<file path="src/rtl/occamy_spi_axi_lite_arbiter.sv">
// Round-robin sharing of one AXI-Lite master port between the SPI bridge (req 0) and the
// debug/boot requester (req 1). Optional response watchdog: define ARB_TIMEOUT_EN.

typedef struct packed {
   logic [31:0] addr;
   logic [2:0]  prot;
} occamy_arb_ax_chan_t;

typedef struct packed {
   logic [31:0] data;
   logic [3:0]  strb;
} occamy_arb_w_chan_t;

typedef struct packed {
   logic [1:0] resp;
} occamy_arb_b_chan_t;

typedef struct packed {
   logic [31:0] data;
   logic [1:0]  resp;
} occamy_arb_r_chan_t;

typedef struct packed {
   occamy_arb_ax_chan_t aw;
   logic                aw_valid;
   occamy_arb_w_chan_t  w;
   logic                w_valid;
   logic                b_ready;
   occamy_arb_ax_chan_t ar;
   logic                ar_valid;
   logic                r_ready;
} occamy_arb_req_t;

typedef struct packed {
   logic               aw_ready;
   logic               w_ready;
   occamy_arb_b_chan_t b;
   logic               b_valid;
   logic               ar_ready;
   occamy_arb_r_chan_t r;
   logic               r_valid;
} occamy_arb_resp_t;

module occamy_spi_axi_lite_arbiter #(
   parameter type axi_lite_req_t  = occamy_arb_req_t,
   parameter type axi_lite_resp_t = occamy_arb_resp_t,
   parameter int unsigned TIMEOUT_CYCLES = 1024
) (
   input  logic                 clk_i,
   input  logic                 rst_i,
   input  axi_lite_req_t  [1:0] req_i,
   output axi_lite_resp_t [1:0] rsp_o,
   output axi_lite_req_t        mst_req_o,
   input  axi_lite_resp_t       mst_rsp_i,
   output logic [1:0]           grant_o,
   output logic                 busy_o,
   output logic                 timeout_o
);

   typedef enum logic [2:0] {
      IDLE,
      WR,
      WR_RESP,
      RD_ADDR,
      RD_DATA
`ifdef ARB_TIMEOUT_EN
      ,
      DRAIN
`endif
   } state_e;

   state_e        state_q;
   logic          owner_q;
   logic          rrPtr_q;
   logic          awDone_q;
   logic          wDone_q;
   logic          busy_q;
   logic [1:0]    grant_q;

   logic [1:0]    pending;
   logic          winner;
   logic          winnerWrites;
   logic          awDone_d;
   logic          wDone_d;
   logic          awHs;
   logic          wHs;
   logic          bHs;
   logic          rHs;
   logic          respHs;
   axi_lite_req_t selReq;

`ifdef ARB_TIMEOUT_EN
   localparam int unsigned CntW = $clog2(TIMEOUT_CYCLES);
   logic [CntW-1:0] cnt_q;
   logic            cntExpired;
   logic            errResp_q;
   logic            timeout_q;
   logic            errHs;

   // While the error response is presented, the requester's ready alone completes it.
   assign cntExpired = (cnt_q == CntW'(TIMEOUT_CYCLES - 1));
   assign errHs      = (state_q == WR_RESP) ? selReq.b_ready : selReq.r_ready;
   assign timeout_o  = timeout_q;
`else
   assign timeout_o  = 1'b0;
`endif

   assign selReq   = req_i[owner_q];
   assign grant_o  = grant_q;
   assign busy_o   = busy_q;

   assign awHs     = mst_req_o.aw_valid & mst_rsp_i.aw_ready;
   assign wHs      = mst_req_o.w_valid & mst_rsp_i.w_ready;
   assign bHs      = mst_rsp_i.b_valid & mst_req_o.b_ready;
   assign rHs      = mst_rsp_i.r_valid & mst_req_o.r_ready;
   assign respHs   = (state_q == WR_RESP) ? bHs : rHs;
   assign awDone_d = awDone_q | awHs;
   assign wDone_d  = wDone_q | wHs;

   // The round-robin pointer holder wins if pending; otherwise the other requester does.
   always_comb begin
      for (int i = 0; i < 2; i++) begin
         pending[i] = (req_i[i].aw_valid & req_i[i].w_valid) | req_i[i].ar_valid;
      end
      winner       = pending[rrPtr_q] ? rrPtr_q : ~rrPtr_q;
      winnerWrites = req_i[winner].aw_valid & req_i[winner].w_valid;
   end

   // Forward the granted requester's channels to the crossbar and route responses back to it only.
   always_comb begin
      mst_req_o = '0;
      rsp_o     = '0;
      if (state_q != IDLE) begin
         mst_req_o.aw = selReq.aw;
         mst_req_o.w  = selReq.w;
         mst_req_o.ar = selReq.ar;
      end
      case (state_q)
         WR: begin
            mst_req_o.aw_valid      = selReq.aw_valid & ~awDone_q;
            mst_req_o.w_valid       = selReq.w_valid & ~wDone_q;
            rsp_o[owner_q].aw_ready = mst_rsp_i.aw_ready & ~awDone_q;
            rsp_o[owner_q].w_ready  = mst_rsp_i.w_ready & ~wDone_q;
         end
         WR_RESP: begin
            rsp_o[owner_q].b       = mst_rsp_i.b;
            rsp_o[owner_q].b_valid = mst_rsp_i.b_valid;
            mst_req_o.b_ready      = selReq.b_ready;
`ifdef ARB_TIMEOUT_EN
            if (errResp_q) begin
               rsp_o[owner_q].b       = '0;
               rsp_o[owner_q].b.resp  = 2'b10;
               rsp_o[owner_q].b_valid = 1'b1;
               mst_req_o.b_ready      = 1'b0;
            end
`endif
         end
         RD_ADDR: begin
            mst_req_o.ar_valid      = selReq.ar_valid;
            rsp_o[owner_q].ar_ready = mst_rsp_i.ar_ready;
         end
         RD_DATA: begin
            rsp_o[owner_q].r       = mst_rsp_i.r;
            rsp_o[owner_q].r_valid = mst_rsp_i.r_valid;
            mst_req_o.r_ready      = selReq.r_ready;
`ifdef ARB_TIMEOUT_EN
            if (errResp_q) begin
               rsp_o[owner_q].r       = '0;
               rsp_o[owner_q].r.data  = 32'hDEAD_BEEF;
               rsp_o[owner_q].r.resp  = 2'b10;
               rsp_o[owner_q].r_valid = 1'b1;
               mst_req_o.r_ready      = 1'b0;
            end
`endif
         end
`ifdef ARB_TIMEOUT_EN
         DRAIN: begin
            mst_req_o.b_ready = 1'b1;
            mst_req_o.r_ready = 1'b1;
         end
`endif
         default: ;
      endcase
   end

   // Arbitration, transaction sequencing and the optional watchdog, all synchronous to clk_i.
   always_ff @(posedge clk_i) begin
      if (rst_i) begin
         state_q   <= IDLE;
         owner_q   <= 1'b0;
         rrPtr_q   <= 1'b0;
         awDone_q  <= 1'b0;
         wDone_q   <= 1'b0;
         busy_q    <= 1'b0;
         grant_q   <= 2'b00;
`ifdef ARB_TIMEOUT_EN
         cnt_q     <= '0;
         errResp_q <= 1'b0;
         timeout_q <= 1'b0;
`endif
      end else begin
         case (state_q)
            IDLE: begin
`ifdef ARB_TIMEOUT_EN
               cnt_q <= '0;
`endif
               if (|pending) begin
                  owner_q  <= winner;
                  rrPtr_q  <= ~winner;
                  grant_q  <= winner ? 2'b10 : 2'b01;
                  busy_q   <= 1'b1;
                  awDone_q <= 1'b0;
                  wDone_q  <= 1'b0;
                  state_q  <= winnerWrites ? WR : RD_ADDR;
               end
            end
            WR: begin
               awDone_q <= awDone_d;
               wDone_q  <= wDone_d;
               if (awDone_d && wDone_d) begin
                  state_q <= WR_RESP;
               end
            end
            RD_ADDR: begin
               if (mst_req_o.ar_valid && mst_rsp_i.ar_ready) begin
                  state_q <= RD_DATA;
               end
            end
            WR_RESP, RD_DATA: begin
`ifdef ARB_TIMEOUT_EN
               if (errResp_q) begin
                  if (errHs) begin
                     state_q   <= DRAIN;
                     errResp_q <= 1'b0;
                     cnt_q     <= '0;
                  end
               end else if (respHs) begin
                  state_q <= IDLE;
                  grant_q <= 2'b00;
                  busy_q  <= 1'b0;
               end else if (cntExpired) begin
                  errResp_q <= 1'b1;
                  timeout_q <= 1'b1;
               end else begin
                  cnt_q <= cnt_q + CntW'(1);
               end
`else
               if (respHs) begin
                  state_q <= IDLE;
                  grant_q <= 2'b00;
                  busy_q  <= 1'b0;
               end
`endif
            end
`ifdef ARB_TIMEOUT_EN
            DRAIN: begin
               if (bHs || rHs || cntExpired) begin
                  state_q <= IDLE;
                  grant_q <= 2'b00;
                  busy_q  <= 1'b0;
               end else begin
                  cnt_q <= cnt_q + CntW'(1);
               end
            end
`endif
            default: state_q <= IDLE;
         endcase
      end
   end

endmodule

</file>
<file path="config.mk">
export PLATFORM = ihp-sg13g2
export DESIGN_NAME = occamy_spi_axi_lite_arbiter
export DESIGN_NICKNAME = d
export VERILOG_FILES = /design/src/rtl/occamy_spi_axi_lite_arbiter.sv
export SDC_FILE = /design/constraint.sdc
export NUM_CORES = 1
export LEC_CHECK = 0
export BUFFER_PORTS_ARGS = -buffer_cell sg13g2_buf_2
export CAP_MARGIN = 15
export CORE_MARGIN = 20
export CORE_UTILIZATION = 34
export DETAILED_ROUTE_END_ITERATION = 16
export PLACE_DENSITY = 0.84
export SLEW_MARGIN = 20
export SYNTH_ARGS = -nofsm -noshare
export SYNTH_HDL_FRONTEND = slang
export SYNTH_SLANG_ARGS = --single-unit
</file>
<file path="constraint.sdc">
create_clock -name clk_i -period 1.4 [get_ports clk_i]
set_input_delay 0 -clock clk_i [delete_from_list [all_inputs] [get_ports clk_i]]
set_output_delay 0 -clock clk_i [all_outputs]
set_load 0.05 [all_outputs]
</file>
# == Word-level counts from Yosys, hierarchy flattened ==
# Index checks and enable logic that the tools add are counted.
# op_classes
order_cmp,4
n_eq_ne,8
n_mux,50
n_bitwise,23
reduce_logical,13
# op_table
operator,n
82-bit AND,4
82-bit one-hot mux with 4 select lines,1
41-bit demux with 1-bit select,7
82-bit bitwise mux,3
111-bit two-way mux,2
76-bit two-way mux,2
35-bit two-way mux,3
36-bit two-way mux,2
41-bit two-way mux,1
40-bit two-way mux,1
39-bit two-way mux,1
37-bit two-way mux,1
1-bit two-way mux,13
3-bit two-way mux,4
3-bit one-hot mux with 4 select lines,1
1-bit AND,11
2-bit two-way mux,4
"2-bit != test, second input constant",4
"3-bit by 2-bit == test with 1-bit output, second input constant",2
"1-bit by 2-bit < comparator with 1-bit output, second input constant",3
1-bit one-hot mux with 2 select lines,3
1-bit inverter,4
1-bit bitwise OR,4
2-bit one-hot mux with 2 select lines,1
other kinds (11),16
# totals
reg_bits,10
output_inout_bits,197
wordCells,105

# == Logic depth before layout (Yosys ltp) ==
# Gate-level depths: netlist of run 1.
# depth
ltp_word,11
depth_mapped,7
mapped_depth_nobuf,5

# == Worst setup path before layout of run 1 ==
# No wires, ideal clock.
# synth_path
path_type,flip-flop to output port
startpoint,reg owner_q
endpoint,out rsp_o[76] in the netlist's numbering
arrival_time_ps,1092
required_ps,1400
slack_ps,308
path_stages_with_launch,6
cell_sequence,dfrbpq_1 -> buf_16 -> inv_1 -> buf_2 -> buf_1 -> nor3_1
# synth_rtl
element,line_no,rtl
from (decl),73,logic owner_q;
from (signal assigned),208,owner_q <= winner;
to (decl),52,"output axi_lite_resp_t [1:0] rsp_o,"

==> metrics.txt, run 1 <==
# TYPE chip_impl_metric gauge
chip_impl_metric{name="ys_ff_latch",unit=""} 10
chip_impl_metric{name="clk_path_buf_depth",unit=""} 2
chip_impl_metric{name="cts_made_buffers",unit=""} 3
chip_impl_metric{name="postLayoutCoreUtil",unit=""} 0.672
chip_impl_metric{name="finish.instance_area",unit="mm²"} 0.00953
chip_impl_metric{name="worst_skew_pair_latency",unit="ps"} 170
chip_impl_metric{name="synth_area_per_cell",unit="µm²"} 9.15
chip_impl_metric{name="placed_cells",unit=""} 1052
chip_impl_metric{name="routedWlPerCell",unit="µm"} 27.6
chip_impl_metric{name="globalRoutemetal3Util",unit=""} 0.227
chip_impl_metric{name="drt-pass1-iter-count",unit=""} 4
chip_impl_info{name="setup.worst_path.start_class",value="flop"} 1
chip_impl_metric{name="metal2_resource_use_gr",unit=""} 0.346
chip_impl_metric{name="final_critical_path_setup_slack",unit="ps"} 97.7
chip_impl_metric{name="post_synth_inst_count",unit=""} 549
chip_impl_info{name="reg2reg_to",value="state_q[2]$_SDFFE_PP0P_"} 1
chip_impl_metric{name="fin_skew",unit="ps"} 1.75
chip_impl_metric{name="worst-r2r-cell-count",unit=""} 6
chip_impl_info{name="mostFrequentLayoutCells",value="buf_2, nand2_1, a21oi_1"} 1
chip_impl_metric{name="first_global_vias",unit=""} 5172
chip_impl_metric{name="max_freq",unit="GHz"} 0.768
chip_impl_metric{name="timing.max_cap.violations",unit=""} 0
chip_impl_metric{name="hold_violations",unit=""} 0
chip_impl_metric{name="fp-row-count",unit=""} 31
chip_impl_metric{name="leakagePower",unit="nW"} 347
chip_impl_metric{name="pin_count",unit=""} 462
chip_impl_metric{name="timing.max_slew.rel_slack",unit=""} 0.892
chip_impl_metric{name="gp_congestion",unit=""} 0.677
chip_impl_info{name="layout_commonest_cell",value="buf_2"} 1
chip_impl_metric{name="drt_first_iter_violations",unit=""} 322
chip_impl_metric{name="totalNegativeSetupSlack",unit="ps"} 0
chip_impl_metric{name="grt_first_pass_wirelength",unit="µm"} 40400
chip_impl_info{name="rsz0062_at_grt",value="false"} 1
chip_impl_metric{name="largest_voltage_drop_on_the_vdd_net",unit="mV"} 27.2
chip_impl_metric{name="whs_path_depth",unit=""} 3
chip_impl_metric{name="start_util",unit=""} 0.354
chip_impl_info{name="globalRoute.busiestLayer",value="Metal2"} 1
chip_impl_info{name="worstSetupPathType",value="flop to output port"} 1
chip_impl_metric{name="holdWs",unit="ps"} 44.8
chip_impl_metric{name="finish.net_count",unit=""} 1325
chip_impl_info{name="end_kind",value="output port"} 1
chip_impl_metric{name="drive_above_1_share",unit=""} 0.463
chip_impl_info{name="min_path_type",value="primary input to flop"} 1
chip_impl_metric{name="die_h",unit="µm"} 162
chip_impl_metric{name="reg2reg_slack",unit="ps"} 200
chip_impl_metric{name="tcrit_tclk_final",unit=""} 0.930
chip_impl_metric{name="antenna_left",unit=""} 0
chip_impl_metric{name="critical_path.max_fanout",unit=""} 8
chip_impl_metric{name="drt-total-wl",unit="µm"} 29200
chip_impl_metric{name="maxSlewViolCount",unit=""} 0
chip_impl_metric{name="area.growth.synth_to_final",unit="%"} 89.7
chip_impl_metric{name="cts.htree.levels",unit=""} 1
chip_impl_metric{name="largest_net_degree_at_the_start_of_global_routing",unit=""} 9
chip_impl_metric{name="drv_fanout",unit=""} 0
chip_impl_metric{name="grt.metal4_usage",unit=""} 0.00367
chip_impl_metric{name="timing.final.setup_violations",unit=""} 0
chip_impl_metric{name="drc",unit=""} 0
chip_impl_metric{name="critical_path_required",unit="ps"} 1400
chip_impl_metric{name="tapcell.inserted",unit=""} 0
chip_impl_metric{name="vias",unit=""} 5396
chip_impl_metric{name="yosys_warnings",unit=""} 1
chip_impl_metric{name="diodes",unit=""} 0
chip_impl_metric{name="place_ws",unit="ps"} 219
chip_impl_info{name="root_buffer_master",value="buf_4"} 1
chip_impl_metric{name="drt-vias-per-instance",unit=""} 5.10
chip_impl_metric{name="core_outline_area",unit="mm²"} 0.0142
chip_impl_metric{name="grt_antenna_before_repair",unit=""} 0
chip_impl_metric{name="timing.final.crit_period",unit="ps"} 1300
chip_impl_metric{name="worst_pin_slew",unit="ps"} 272
chip_impl_metric{name="worst_ep_arrival_time",unit="ps"} 1300
chip_impl_metric{name="power.density",unit="mW/mm²"} 658
chip_impl_metric{name="clock_sink_count",unit=""} 10
chip_impl_metric{name="placement.io_buffers",unit=""} 460
chip_impl_metric{name="fin_cells",unit=""} 1058
chip_impl_metric{name="synthesized_cell_area",unit="mm²"} 0.00502
chip_impl_info{name="hold-path-endpoint",value="wDone_q$_SDFFE_PP0P_"} 1
chip_impl_metric{name="synthDistinctLibCells",unit=""} 30
chip_impl_metric{name="clk_pin_slew_worst_paths",unit="ps"} 40
chip_impl_info{name="status",value="finished, final reports clean"} 1
chip_impl_metric{name="dp_hpwl",unit="µm"} 26600
chip_impl_metric{name="die_w",unit="µm"} 162
chip_impl_metric{name="fp.dieArea",unit="mm²"} 0.0261
chip_impl_metric{name="globalRouteOverflowTotal",unit=""} 0
chip_impl_info{name="worstHoldStart",value="mst_rsp_i[39]"} 1
chip_impl_metric{name="fillers",unit=""} 860
chip_impl_metric{name="fin_total_pwr",unit="mW"} 6.28
chip_impl_metric{name="global_route.usage.total",unit=""} 0.141
chip_impl_metric{name="detailed_place.area",unit="mm²"} 0.00945
chip_impl_metric{name="seq_area_frac_synth",unit=""} 0.0975
chip_impl_info{name="regToRegStartpoint",value="owner_q$_SDFFE_PP0P_"} 1
chip_impl_info{name="tritoncts",value="built"} 1
-- power by group --
part / switching [mW] / total [mW] / internal (mW)
registers: 0.0433 / 0.542 / 0.498
logic: 4.01 / 5.59 / 1.58
clock network: 0.0645 / 0.143 / 0.0787
-- worst max-delay path by stage --
stage | from | endpoint | slack [ps] | cells after the start
2_1_floorplan | owner_q$_SDFFE_PP0P_ | rsp_o[76] | 310 | 5
3_3_place_gp | owner_q$_SDFFE_PP0P_ | state_q[2]$_SDFFE_PP0P_ | 240 | 6
3_5_place_dp | owner_q$_SDFFE_PP0P_ | state_q[2]$_SDFFE_PP0P_ | 220 | 6
4_1_cts | owner_q$_SDFFE_PP0P_ | mst_req_o[88] | 40 | 7
5_1_grt | state_q[2]$_SDFFE_PP0P_ | mst_req_o[107] | 10 | 6
6_report | state_q[2]$_SDFFE_PP0P_ | mst_req_o[98] | 100 | 6
-- Yosys cell counts, drive strengths merged --
library cell,instances,share of area
or2,2,0.0036
a21o,1,0.0025
nand2b,5,0.0090
a21oi,121,0.22
mux2,6,0.022
nand3b,1,0.0025
nand4,4,0.0087
and4,1,0.0029
nor2,10,0.014
nor2b,6,0.012
o21ai,8,0.014
nor3,7,0.014
nand3,2,0.0036
inv,6,0.0065
dfrbpq,10,0.098
nand2,223,0.32
buf,51,0.091
tiehi,1,0.0014
tielo,1,0.0014
and2,78,0.14
and3,2,0.0051
a22oi,1,0.0022
nor4,2,0.0043
-- layout make-up --
class                   instances  area (µm²)  area share
repair buffers                548        4850       0.509
tie cells                      11        79.8     0.00838
inverters                       6        32.7     0.00343
clock buffers                   3        43.5     0.00457
flip-flops and latches         10         490      0.0514
multi-input cells             480        4030       0.423
-- sequential cells by signal (all words and copies together), names as in the netlist --
name      flops
state_q       3
awDone_q      1
rrPtr_q       1
busy_o        1
wDone_q       1
grant_o       2
owner_q       1
-- critical path, stage by stage, from the launching register on --
cell	delay, ps
dfrbpq_1	240
nor3_2	200
buf_2	180
buf_2	140
buf_1	150
a21oi_1	70
buf_2	150
-- kinds of logic after synthesis --
group | synth area share
buffers and inverters | 0.0971
other | 0.00289
AOI/OAI and AO/OA | 0.238
DFF | 0.0975
and+or+nand+nor | 0.543
muxes | 0.0220
-- per-layer routing --
layer,vias to the layer above,routed length (µm)
Metal1,2779,-
Metal2,2450,14500
Metal3,167,13600
Metal4,0,1040
Metal5,-,0
-- what timing repair did --
item	CTS	global route
setup buffers	0	3
resized for setup	0	6
hold buffers	0	0
setup endpoints to repair	0	28
No activity file was read; power rests on OpenSTA's default activity.
==> run 2, diff against run 1 <==
--- a/config.mk
+++ b/config.mk
@@ -10,7 +10,7 @@
 export CORE_MARGIN = 20
 export CORE_UTILIZATION = 34
 export DETAILED_ROUTE_END_ITERATION = 16
-export PLACE_DENSITY = 0.84
+export PLACE_DENSITY = 0.92
 export SLEW_MARGIN = 20
 export SYNTH_ARGS = -nofsm -noshare
 export SYNTH_HDL_FRONTEND = slang
==> run 2 against run 1 <==
  * Combinational power increased by 0.7%
  * Final cell count is 0.76% lower
  * Sequential share of layout area barely moved
  * Clock power about the same
  * First-iteration DRC count is 2.8% higher
  * Critical path depth unchanged
  * Non-clock buffer count down 8
  * Sequential power is 2% higher
  * Wire length grew 0.40%
  * Worst hold slack lost 3.2 ps
  * Highest routed layer is now Metal5
==> metrics.txt, run 2 (same netlist as run 1, synthesis figures left out) <==
# TYPE chip_impl_metric gauge
chip_impl_metric{name="cts.htree.levels",unit=""} 1
chip_impl_metric{name="tcrit_tclk_final",unit=""} 0.931
chip_impl_metric{name="maxSlewViolCount",unit=""} 0
chip_impl_metric{name="diodes",unit=""} 0
chip_impl_metric{name="drt-pass1-iter-count",unit=""} 4
chip_impl_metric{name="cts_made_buffers",unit=""} 3
chip_impl_metric{name="drc",unit=""} 0
chip_impl_info{name="hold-path-endpoint",value="awDone_q$_SDFFE_PP0P_"} 1
chip_impl_metric{name="largest_net_degree_at_the_start_of_global_routing",unit=""} 9
chip_impl_info{name="reg2reg_to",value="state_q[2]$_SDFFE_PP0P_"} 1
chip_impl_metric{name="worst_ep_arrival_time",unit="ps"} 1300
chip_impl_metric{name="core_outline_area",unit="mm²"} 0.0142
chip_impl_info{name="min_path_type",value="primary input to flop"} 1
chip_impl_metric{name="clk_path_buf_depth",unit=""} 2
chip_impl_metric{name="area.growth.synth_to_final",unit="%"} 89.9
chip_impl_metric{name="finish.net_count",unit=""} 1317
chip_impl_info{name="status",value="finished, final reports clean"} 1
chip_impl_info{name="rsz0062_at_grt",value="false"} 1
chip_impl_metric{name="fin_total_pwr",unit="mW"} 6.33
chip_impl_metric{name="die_w",unit="µm"} 162
chip_impl_metric{name="drv_fanout",unit=""} 0
chip_impl_metric{name="whs_path_depth",unit=""} 3
chip_impl_metric{name="global_route.usage.total",unit=""} 0.143
chip_impl_metric{name="timing.final.crit_period",unit="ps"} 1300
chip_impl_metric{name="worst_pin_slew",unit="ps"} 257
chip_impl_metric{name="timing.max_slew.rel_slack",unit=""} 0.897
chip_impl_metric{name="power.density",unit="mW/mm²"} 664
chip_impl_metric{name="globalRouteOverflowTotal",unit=""} 0
chip_impl_metric{name="worst_skew_pair_latency",unit="ps"} 170
chip_impl_metric{name="finish.instance_area",unit="mm²"} 0.00954
chip_impl_metric{name="holdWs",unit="ps"} 41.6
chip_impl_metric{name="drive_above_1_share",unit=""} 0.466
chip_impl_metric{name="vias",unit=""} 5488
chip_impl_metric{name="layout.area.seq",unit="µm²"} 492
chip_impl_info{name="layout_commonest_cell",value="buf_2"} 1
chip_impl_metric{name="multiInputGateArea",unit="mm²"} 0.00404
chip_impl_info{name="tritoncts",value="built"} 1
chip_impl_metric{name="pwr-share-comb",unit=""} 0.890
chip_impl_info{name="mostFrequentLayoutCells",value="buf_2, nand2_1, a21oi_1"} 1
chip_impl_metric{name="switching_power",unit="mW"} 4.13
chip_impl_metric{name="antenna_left",unit=""} 0
chip_impl_metric{name="grt_antenna_before_repair",unit=""} 0
chip_impl_info{name="worstSetupPathType",value="flop to output port"} 1
chip_impl_metric{name="fin_skew",unit="ps"} 5.33
chip_impl_metric{name="max_freq",unit="GHz"} 0.767
chip_impl_info{name="timing.critical_path.from",value="state_q[1]$_SDFFE_PP0P_"} 1
chip_impl_metric{name="grt_first_pass_wirelength",unit="µm"} 41200
chip_impl_metric{name="seq_power_share",unit=""} 0.087
chip_impl_metric{name="fp.dieArea",unit="mm²"} 0.0261
chip_impl_metric{name="drt-total-wl",unit="µm"} 29300
chip_impl_info{name="end_kind",value="output port"} 1
chip_impl_metric{name="pin_count",unit=""} 462
chip_impl_metric{name="drt_first_iter_violations",unit=""} 331
chip_impl_metric{name="fp-row-count",unit=""} 31
chip_impl_metric{name="tapcell.inserted",unit=""} 0
chip_impl_info{name="regMostFlops",value="state_q"} 1
chip_impl_metric{name="start_util",unit=""} 0.354
chip_impl_metric{name="reg2reg_slack",unit="ps"} 180
chip_impl_metric{name="worst-r2r-cell-count",unit=""} 6
chip_impl_metric{name="die_h",unit="µm"} 162
chip_impl_metric{name="timing.max_cap.violations",unit=""} 0
chip_impl_metric{name="drt-vias-per-instance",unit=""} 5.23
chip_impl_metric{name="hold_violations",unit=""} 0
chip_impl_info{name="root_buffer_master",value="buf_4"} 1
chip_impl_metric{name="placement.io_buffers",unit=""} 460
chip_impl_metric{name="pwr-share-clk",unit=""} 0.023
chip_impl_info{name="regToRegStartpoint",value="owner_q$_SDFFE_PP0P_"} 1
chip_impl_metric{name="first_global_vias",unit=""} 5105
chip_impl_metric{name="postLayoutCoreUtil",unit=""} 0.673
chip_impl_metric{name="dp_hpwl",unit="µm"} 26600
chip_impl_metric{name="timing.final.setup_violations",unit=""} 0
chip_impl_metric{name="largest_voltage_drop_on_the_vdd_net",unit="mV"} 19.8
chip_impl_metric{name="clock_sink_count",unit=""} 10
chip_impl_metric{name="detailed_place.area",unit="mm²"} 0.00945
chip_impl_metric{name="internal_dissipation",unit="mW"} 2.20
chip_impl_metric{name="fillers",unit=""} 833
chip_impl_metric{name="routedWlPerCell",unit="µm"} 27.9
chip_impl_metric{name="max_reg_flops",unit=""} 3
chip_impl_metric{name="leakagePower",unit="nW"} 353
chip_impl_metric{name="power_switching_share",unit=""} 0.653
chip_impl_metric{name="totalNegativeSetupSlack",unit="ps"} 0
chip_impl_metric{name="gp_congestion",unit=""} 0.686
chip_impl_info{name="setup.worst_path.start_class",value="flop"} 1
chip_impl_info{name="worstHoldStart",value="mst_rsp_i[40]"} 1
chip_impl_metric{name="clk_pin_slew_worst_paths",unit="ps"} 40
chip_impl_metric{name="critical_path_required",unit="ps"} 1400
chip_impl_metric{name="critical_path.max_fanout",unit=""} 8
## run 2: changes by cell type in the layout (fill, tap and decap cells not counted), sizes merged
| cell | delta |
|---|---|
| dlygate4sd3 | +1 |
| buf | -9 |
## run 2: worst max-delay path, cell delays in order (launching register included)
cell,delay [ps]
dfrbpq_1,230
nor3_2,150
buf_2,150
buf_1,170
buf_1,190
a21oi_1,70
buf_2,150
## run 2: how the worst max path moves through the flow
stage	end	slack (ps)	cells past startpoint
CTS	rsp_o[57]	3	5
detailed placement	mst_req_o[64]	110	7
global placement	rsp_o[19]	210	6
floorplan	rsp_o[76]	310	5
finish	mst_req_o[35]	100	6
global route	mst_req_o[100]	0.4	6
## run 2: stage by stage
step | std cells | setup slack, ps
detailed placement | 1046 | 113
finish | 1050 | 96.7
global route | 1050 | 0.406
global placement | 1046 | 210
CTS | 1050 | 3.38
floorplan | 558 | 308
## run 2: power groups by stage
| stage | sequential (mW) | clock (mW) | combinational, mW |
|---|---|---|---|
| after floorplan | 0.585 | 0 | 3.65 |
| after global placement | 0.551 | 0 | 5.52 |
| after detailed placement | 0.554 | 0 | 5.57 |
| after CTS | 0.549 | 0.147 | 5.59 |
| after global routing | 0.560 | 0.162 | 5.94 |
| final | 0.552 | 0.144 | 5.63 |
## run 2: routing by layer
| layer | vias to the layer above | global-route usage | wire [µm] |
|---|---|---|---|
| Metal1 | 2762 | - | - |
| Metal2 | 2496 | 0.358 | 14800 |
| Metal3 | 228 | 0.224 | 13200 |
| Metal4 | 2 | 0.00541 | 1320 |
| Metal5 | - | 0 | 2 |
## run 2: cell type report
| class | instances | area share |
|---|---|---|
| timing repair buffer | 540 | 0.508 |
| multi-input combinational | 480 | 0.423 |
| sequential | 10 | 0.0516 |
| tie | 11 | 0.00837 |
| clock buffer | 3 | 0.00457 |
| inverter | 6 | 0.00361 |
## run 2: what timing repair did
item                                    4_1_cts  5_1_grt
hold buffers                                  1        0
resized for setup                             3        8
setup buffers                                 0        0
endpoints found under the hold margin         3        0
endpoints found under the setup margin       10      126
==> run 3, diff against run 2 <==
--- a/config.mk
+++ b/config.mk
@@ -5,12 +5,13 @@
 export SDC_FILE = /design/constraint.sdc
 export NUM_CORES = 1
 export LEC_CHECK = 0
+export ABC_AREA = 1
 export BUFFER_PORTS_ARGS = -buffer_cell sg13g2_buf_2
 export CAP_MARGIN = 15
 export CORE_MARGIN = 20
 export CORE_UTILIZATION = 34
 export DETAILED_ROUTE_END_ITERATION = 16
-export PLACE_DENSITY = 0.92
+export PLACE_DENSITY = 0.91
 export SLEW_MARGIN = 20
 export SYNTH_ARGS = -nofsm -noshare
 export SYNTH_HDL_FRONTEND = slang
==> run 3 against run 2 <==
  * Wire length grew 2.2%
  * Via count is 3.9% higher
  * Worst hold slack better by 88 ps
  * Global-route usage shrank 0.24 points
  * Sequential power is 7.8% higher
  * Register-to-register slack lost 110 ps
  * Critical endpoint is now mst_req_o[6]
==> metrics.txt, run 3 <==
# TYPE chip_impl_metric gauge
chip_impl_metric{name="reg2reg_slack",unit="ps"} 70
chip_impl_info{name="critical_path.slowest_cell",value="dfrbpq_1"} 1
chip_impl_metric{name="cts_made_buffers",unit=""} 3
chip_impl_metric{name="placement.io_buffers",unit=""} 460
chip_impl_metric{name="routedWlPerCell",unit="µm"} 27.0
chip_impl_info{name="worstHoldStart",value="mst_rsp_i[40]"} 1
chip_impl_info{name="status",value="finished, final reports clean"} 1
chip_impl_metric{name="yosys_warnings",unit=""} 1
chip_impl_metric{name="pwr-share-clk",unit=""} 0.016
chip_impl_metric{name="power.density",unit="mW/mm²"} 892
chip_impl_info{name="root_buffer_master",value="buf_4"} 1
chip_impl_metric{name="max_reg_flops",unit=""} 3
chip_impl_metric{name="dp_hpwl",unit="µm"} 27000
chip_impl_metric{name="hold_violations",unit=""} 0
chip_impl_metric{name="die_w",unit="µm"} 162
chip_impl_metric{name="ys_ff_latch",unit=""} 10
chip_impl_metric{name="post_synth_inst_count",unit=""} 600
chip_impl_metric{name="synthesized_cell_area",unit="mm²"} 0.00505
chip_impl_metric{name="pin_count",unit=""} 462
chip_impl_metric{name="seq_area_frac_synth",unit=""} 0.0969
chip_impl_metric{name="timing.max_slew.rel_slack",unit=""} 0.924
chip_impl_metric{name="fp.dieArea",unit="mm²"} 0.0262
chip_impl_metric{name="power_switching_share",unit=""} 0.685
chip_impl_info{name="reg2reg_to",value="rrPtr_q$_SDFFE_PP0P_"} 1
chip_impl_metric{name="drv_fanout",unit=""} 0
chip_impl_metric{name="timing.max_cap.violations",unit=""} 0
chip_impl_info{name="setup.worst_path.start_class",value="flop"} 1
chip_impl_metric{name="largest_voltage_drop_on_the_vdd_net",unit="mV"} 36.0
chip_impl_metric{name="seq_power_share",unit=""} 0.069
chip_impl_metric{name="critical_path.max_fanout",unit=""} 8
chip_impl_info{name="postSynth.topFlopCell",value="dfrbpq_1"} 1
chip_impl_metric{name="worst_skew_pair_latency",unit="ps"} 170
chip_impl_metric{name="drc",unit=""} 0
chip_impl_metric{name="timing.final.crit_period",unit="ps"} 1360
chip_impl_metric{name="grt_antenna_before_repair",unit=""} 0
chip_impl_metric{name="clk_path_buf_depth",unit=""} 2
chip_impl_metric{name="drt-pass1-iter-count",unit=""} 4
chip_impl_info{name="hold-path-endpoint",value="awDone_q$_SDFFE_PP0P_"} 1
chip_impl_metric{name="fin_skew",unit="ps"} 1.30
chip_impl_metric{name="drt_first_iter_violations",unit=""} 297
chip_impl_metric{name="switching_power",unit="mW"} 5.91
chip_impl_metric{name="globalRouteOverflowTotal",unit=""} 0
chip_impl_info{name="layout_commonest_cell",value="buf_2"} 1
chip_impl_metric{name="drive_above_1_share",unit=""} 0.456
chip_impl_metric{name="start_util",unit=""} 0.355
chip_impl_metric{name="clk_pin_slew_worst_paths",unit="ps"} 40
chip_impl_metric{name="cts.htree.levels",unit=""} 1
chip_impl_metric{name="maxSlewViolCount",unit=""} 0
chip_impl_metric{name="synth_area_per_cell",unit="µm²"} 8.42
chip_impl_info{name="synth.cells.most_frequent",value="nand2_1, a21oi_1, nor2_1"} 1
chip_impl_metric{name="fp-row-count",unit=""} 31
chip_impl_metric{name="max_freq",unit="GHz"} 0.737
chip_impl_metric{name="leakagePower",unit="nW"} 354
chip_impl_metric{name="whs_path_depth",unit=""} 5
chip_impl_info{name="end_kind",value="output port"} 1
chip_impl_metric{name="tapcell.inserted",unit=""} 0
chip_impl_metric{name="worst_pin_slew",unit="ps"} 191
chip_impl_info{name="regToRegStartpoint",value="state_q[1]$_SDFFE_PP0P_"} 1
chip_impl_metric{name="antenna_left",unit=""} 0
chip_impl_metric{name="tcrit_tclk_final",unit=""} 0.969
chip_impl_metric{name="finish.net_count",unit=""} 1379
chip_impl_info{name="synth.most_common_cell",value="nand2_1"} 1
chip_impl_metric{name="largest_net_degree_at_the_start_of_global_routing",unit=""} 9
chip_impl_metric{name="area.growth.synth_to_final",unit="%"} 91.6
chip_impl_metric{name="vias",unit=""} 5702
chip_impl_metric{name="synthDistinctLibCells",unit=""} 24
chip_impl_metric{name="timing.final.setup_violations",unit=""} 0
chip_impl_metric{name="clock_sink_count",unit=""} 10
chip_impl_info{name="worstSetupPathType",value="flop to output port"} 1
chip_impl_info{name="tritoncts",value="built"} 1
chip_impl_metric{name="internal_dissipation",unit="mW"} 2.72
chip_impl_metric{name="core_outline_area",unit="mm²"} 0.0142
chip_impl_metric{name="die_h",unit="µm"} 162
chip_impl_metric{name="diodes",unit=""} 0
chip_impl_info{name="regMostFlops",value="state_q"} 1
chip_impl_metric{name="grt_first_pass_wirelength",unit="µm"} 40200
chip_impl_metric{name="drt-vias-per-instance",unit=""} 5.13
chip_impl_metric{name="gp_congestion",unit=""} 0.698
chip_impl_metric{name="global_route.usage.total",unit=""} 0.140
chip_impl_metric{name="slowest_stage_delay_cp",unit="ps"} 250
chip_impl_info{name="crit_chain",value="buf_2 -> buf_1 -> buf_1 -> nand2_1 -> a21oi_1 -> buf_2"} 1
chip_impl_info{name="min_path_type",value="primary input to flop"} 1
chip_impl_metric{name="postLayoutCoreUtil",unit=""} 0.680
chip_impl_info{name="mostFrequentLayoutCells",value="buf_2, nand2_1, a21oi_1"} 1
chip_impl_metric{name="first_global_vias",unit=""} 4997
chip_impl_metric{name="pwr-share-comb",unit=""} 0.915
chip_impl_metric{name="totalNegativeSetupSlack",unit="ps"} 0
chip_impl_info{name="synth_top_cells_by_area",value="nand2_1, a21oi_1, nor2_1"} 1
chip_impl_metric{name="synth.top_cell.area_share",unit=""} 0.345
chip_impl_info{name="synthDominantAreaCellType",value="nand2_1"} 1
chip_impl_metric{name="worst_ep_arrival_time",unit="ps"} 1360
chip_impl_metric{name="critical_path_required",unit="ps"} 1400
chip_impl_metric{name="worst-r2r-cell-count",unit=""} 10
chip_impl_metric{name="drt-total-wl",unit="µm"} 30000
## run 3: power by group through the flow
| stage | combinational [mW] | sequential [mW] | clock (mW) |
|---|---|---|---|
| after CTS | 7.67 | 0.589 | 0.143 |
| after global placement | 7.57 | 0.591 | 0 |
| after global routing | 8.29 | 0.604 | 0.154 |
| final | 7.90 | 0.595 | 0.140 |
| after detailed placement | 7.64 | 0.594 | 0 |
| after floorplan | 5.13 | 0.620 | 0 |
## run 3: worst max-delay path by stage
stage | from | endpoint | slack [ps] | cells after the start
finish | owner_q$_SDFFE_PP0P_ | mst_req_o[6] | 40 | 6
global route | state_q[1]$_SDFFE_PP0P_ | grant_o[0]$_SDFFE_PP0P_ | -50 | 9
CTS | state_q[2]$_SDFFE_PP0P_ | mst_req_o[74] | 0.6 | 8
detailed placement | state_q[2]$_SDFFE_PP0P_ | grant_o[0]$_SDFFE_PP0P_ | 90 | 8
global placement | owner_q$_SDFFE_PP0P_ | mst_req_o[32] | 190 | 7
floorplan | state_q[2]$_SDFFE_PP0P_ | owner_q$_SDFFE_PP0P_ | 310 | 9
## run 3: kinds of logic after synthesis
family,share of synthesized area
buffers and inverters,0.143
flip-flops,0.0969
AND/OR/NAND/NOR,0.529
other,0.00287
AO/OA/AOI/OAI,0.228
## run 3: through the flow
stage                     hold WS (ps)  total power [mW]  instance area (µm²)  std cells  setup WS [ps]
after floorplan                    169              5.75                 5120        609            308
after global placement             120              8.16                 9430       1092            191
after detailed placement           120              8.23                 9430       1092           90.4
after CTS                          122              8.41                 9500       1096          0.633
after global routing               164              9.05                 9680       1112          -51.5
final                              130              8.63                 9680       1112           43.5
## run 3: per-layer routing
metal,routed length [µm],track usage,share of wire
Metal4,972,0,0.032
Metal3,14100,0.229,0.47
Metal5,36,0,0.0012
Metal2,14900,0.345,0.50
## run 3: area by class of cell
| type | instances | area [µm²] |
|---|---|---|
| clock buffers | 3 | 43.5 |
| fillers | 807 | 4550 |
| inverters | 61 | 339 |
| multi-input cells | 479 | 3830 |
| flip-flops and latches | 10 | 494 |
| tie cells | 11 | 79.8 |
| repair buffers | 548 | 4890 |
## run 3: worst max-delay path: cells and delay by family (launching register included)
kind | cells | cell delay [ps]
buffers and inverters | 4 | 700
AND/OR/NAND/NOR | 1 | 130
flip-flops | 1 | 250
AO/OA/AOI/OAI | 1 | 110
## run 3: repair_timing
| item | in CTS | in global routing |
|---|---|---|
| hold buffers | 1 | 0 |
| endpoints found under the hold margin | 1 | 0 |
| resized for setup | 4 | 24 |
| setup buffers | 0 | 16 |
| pin swaps | 0 | 6 |
| setup endpoints to repair | 26 | 139 |
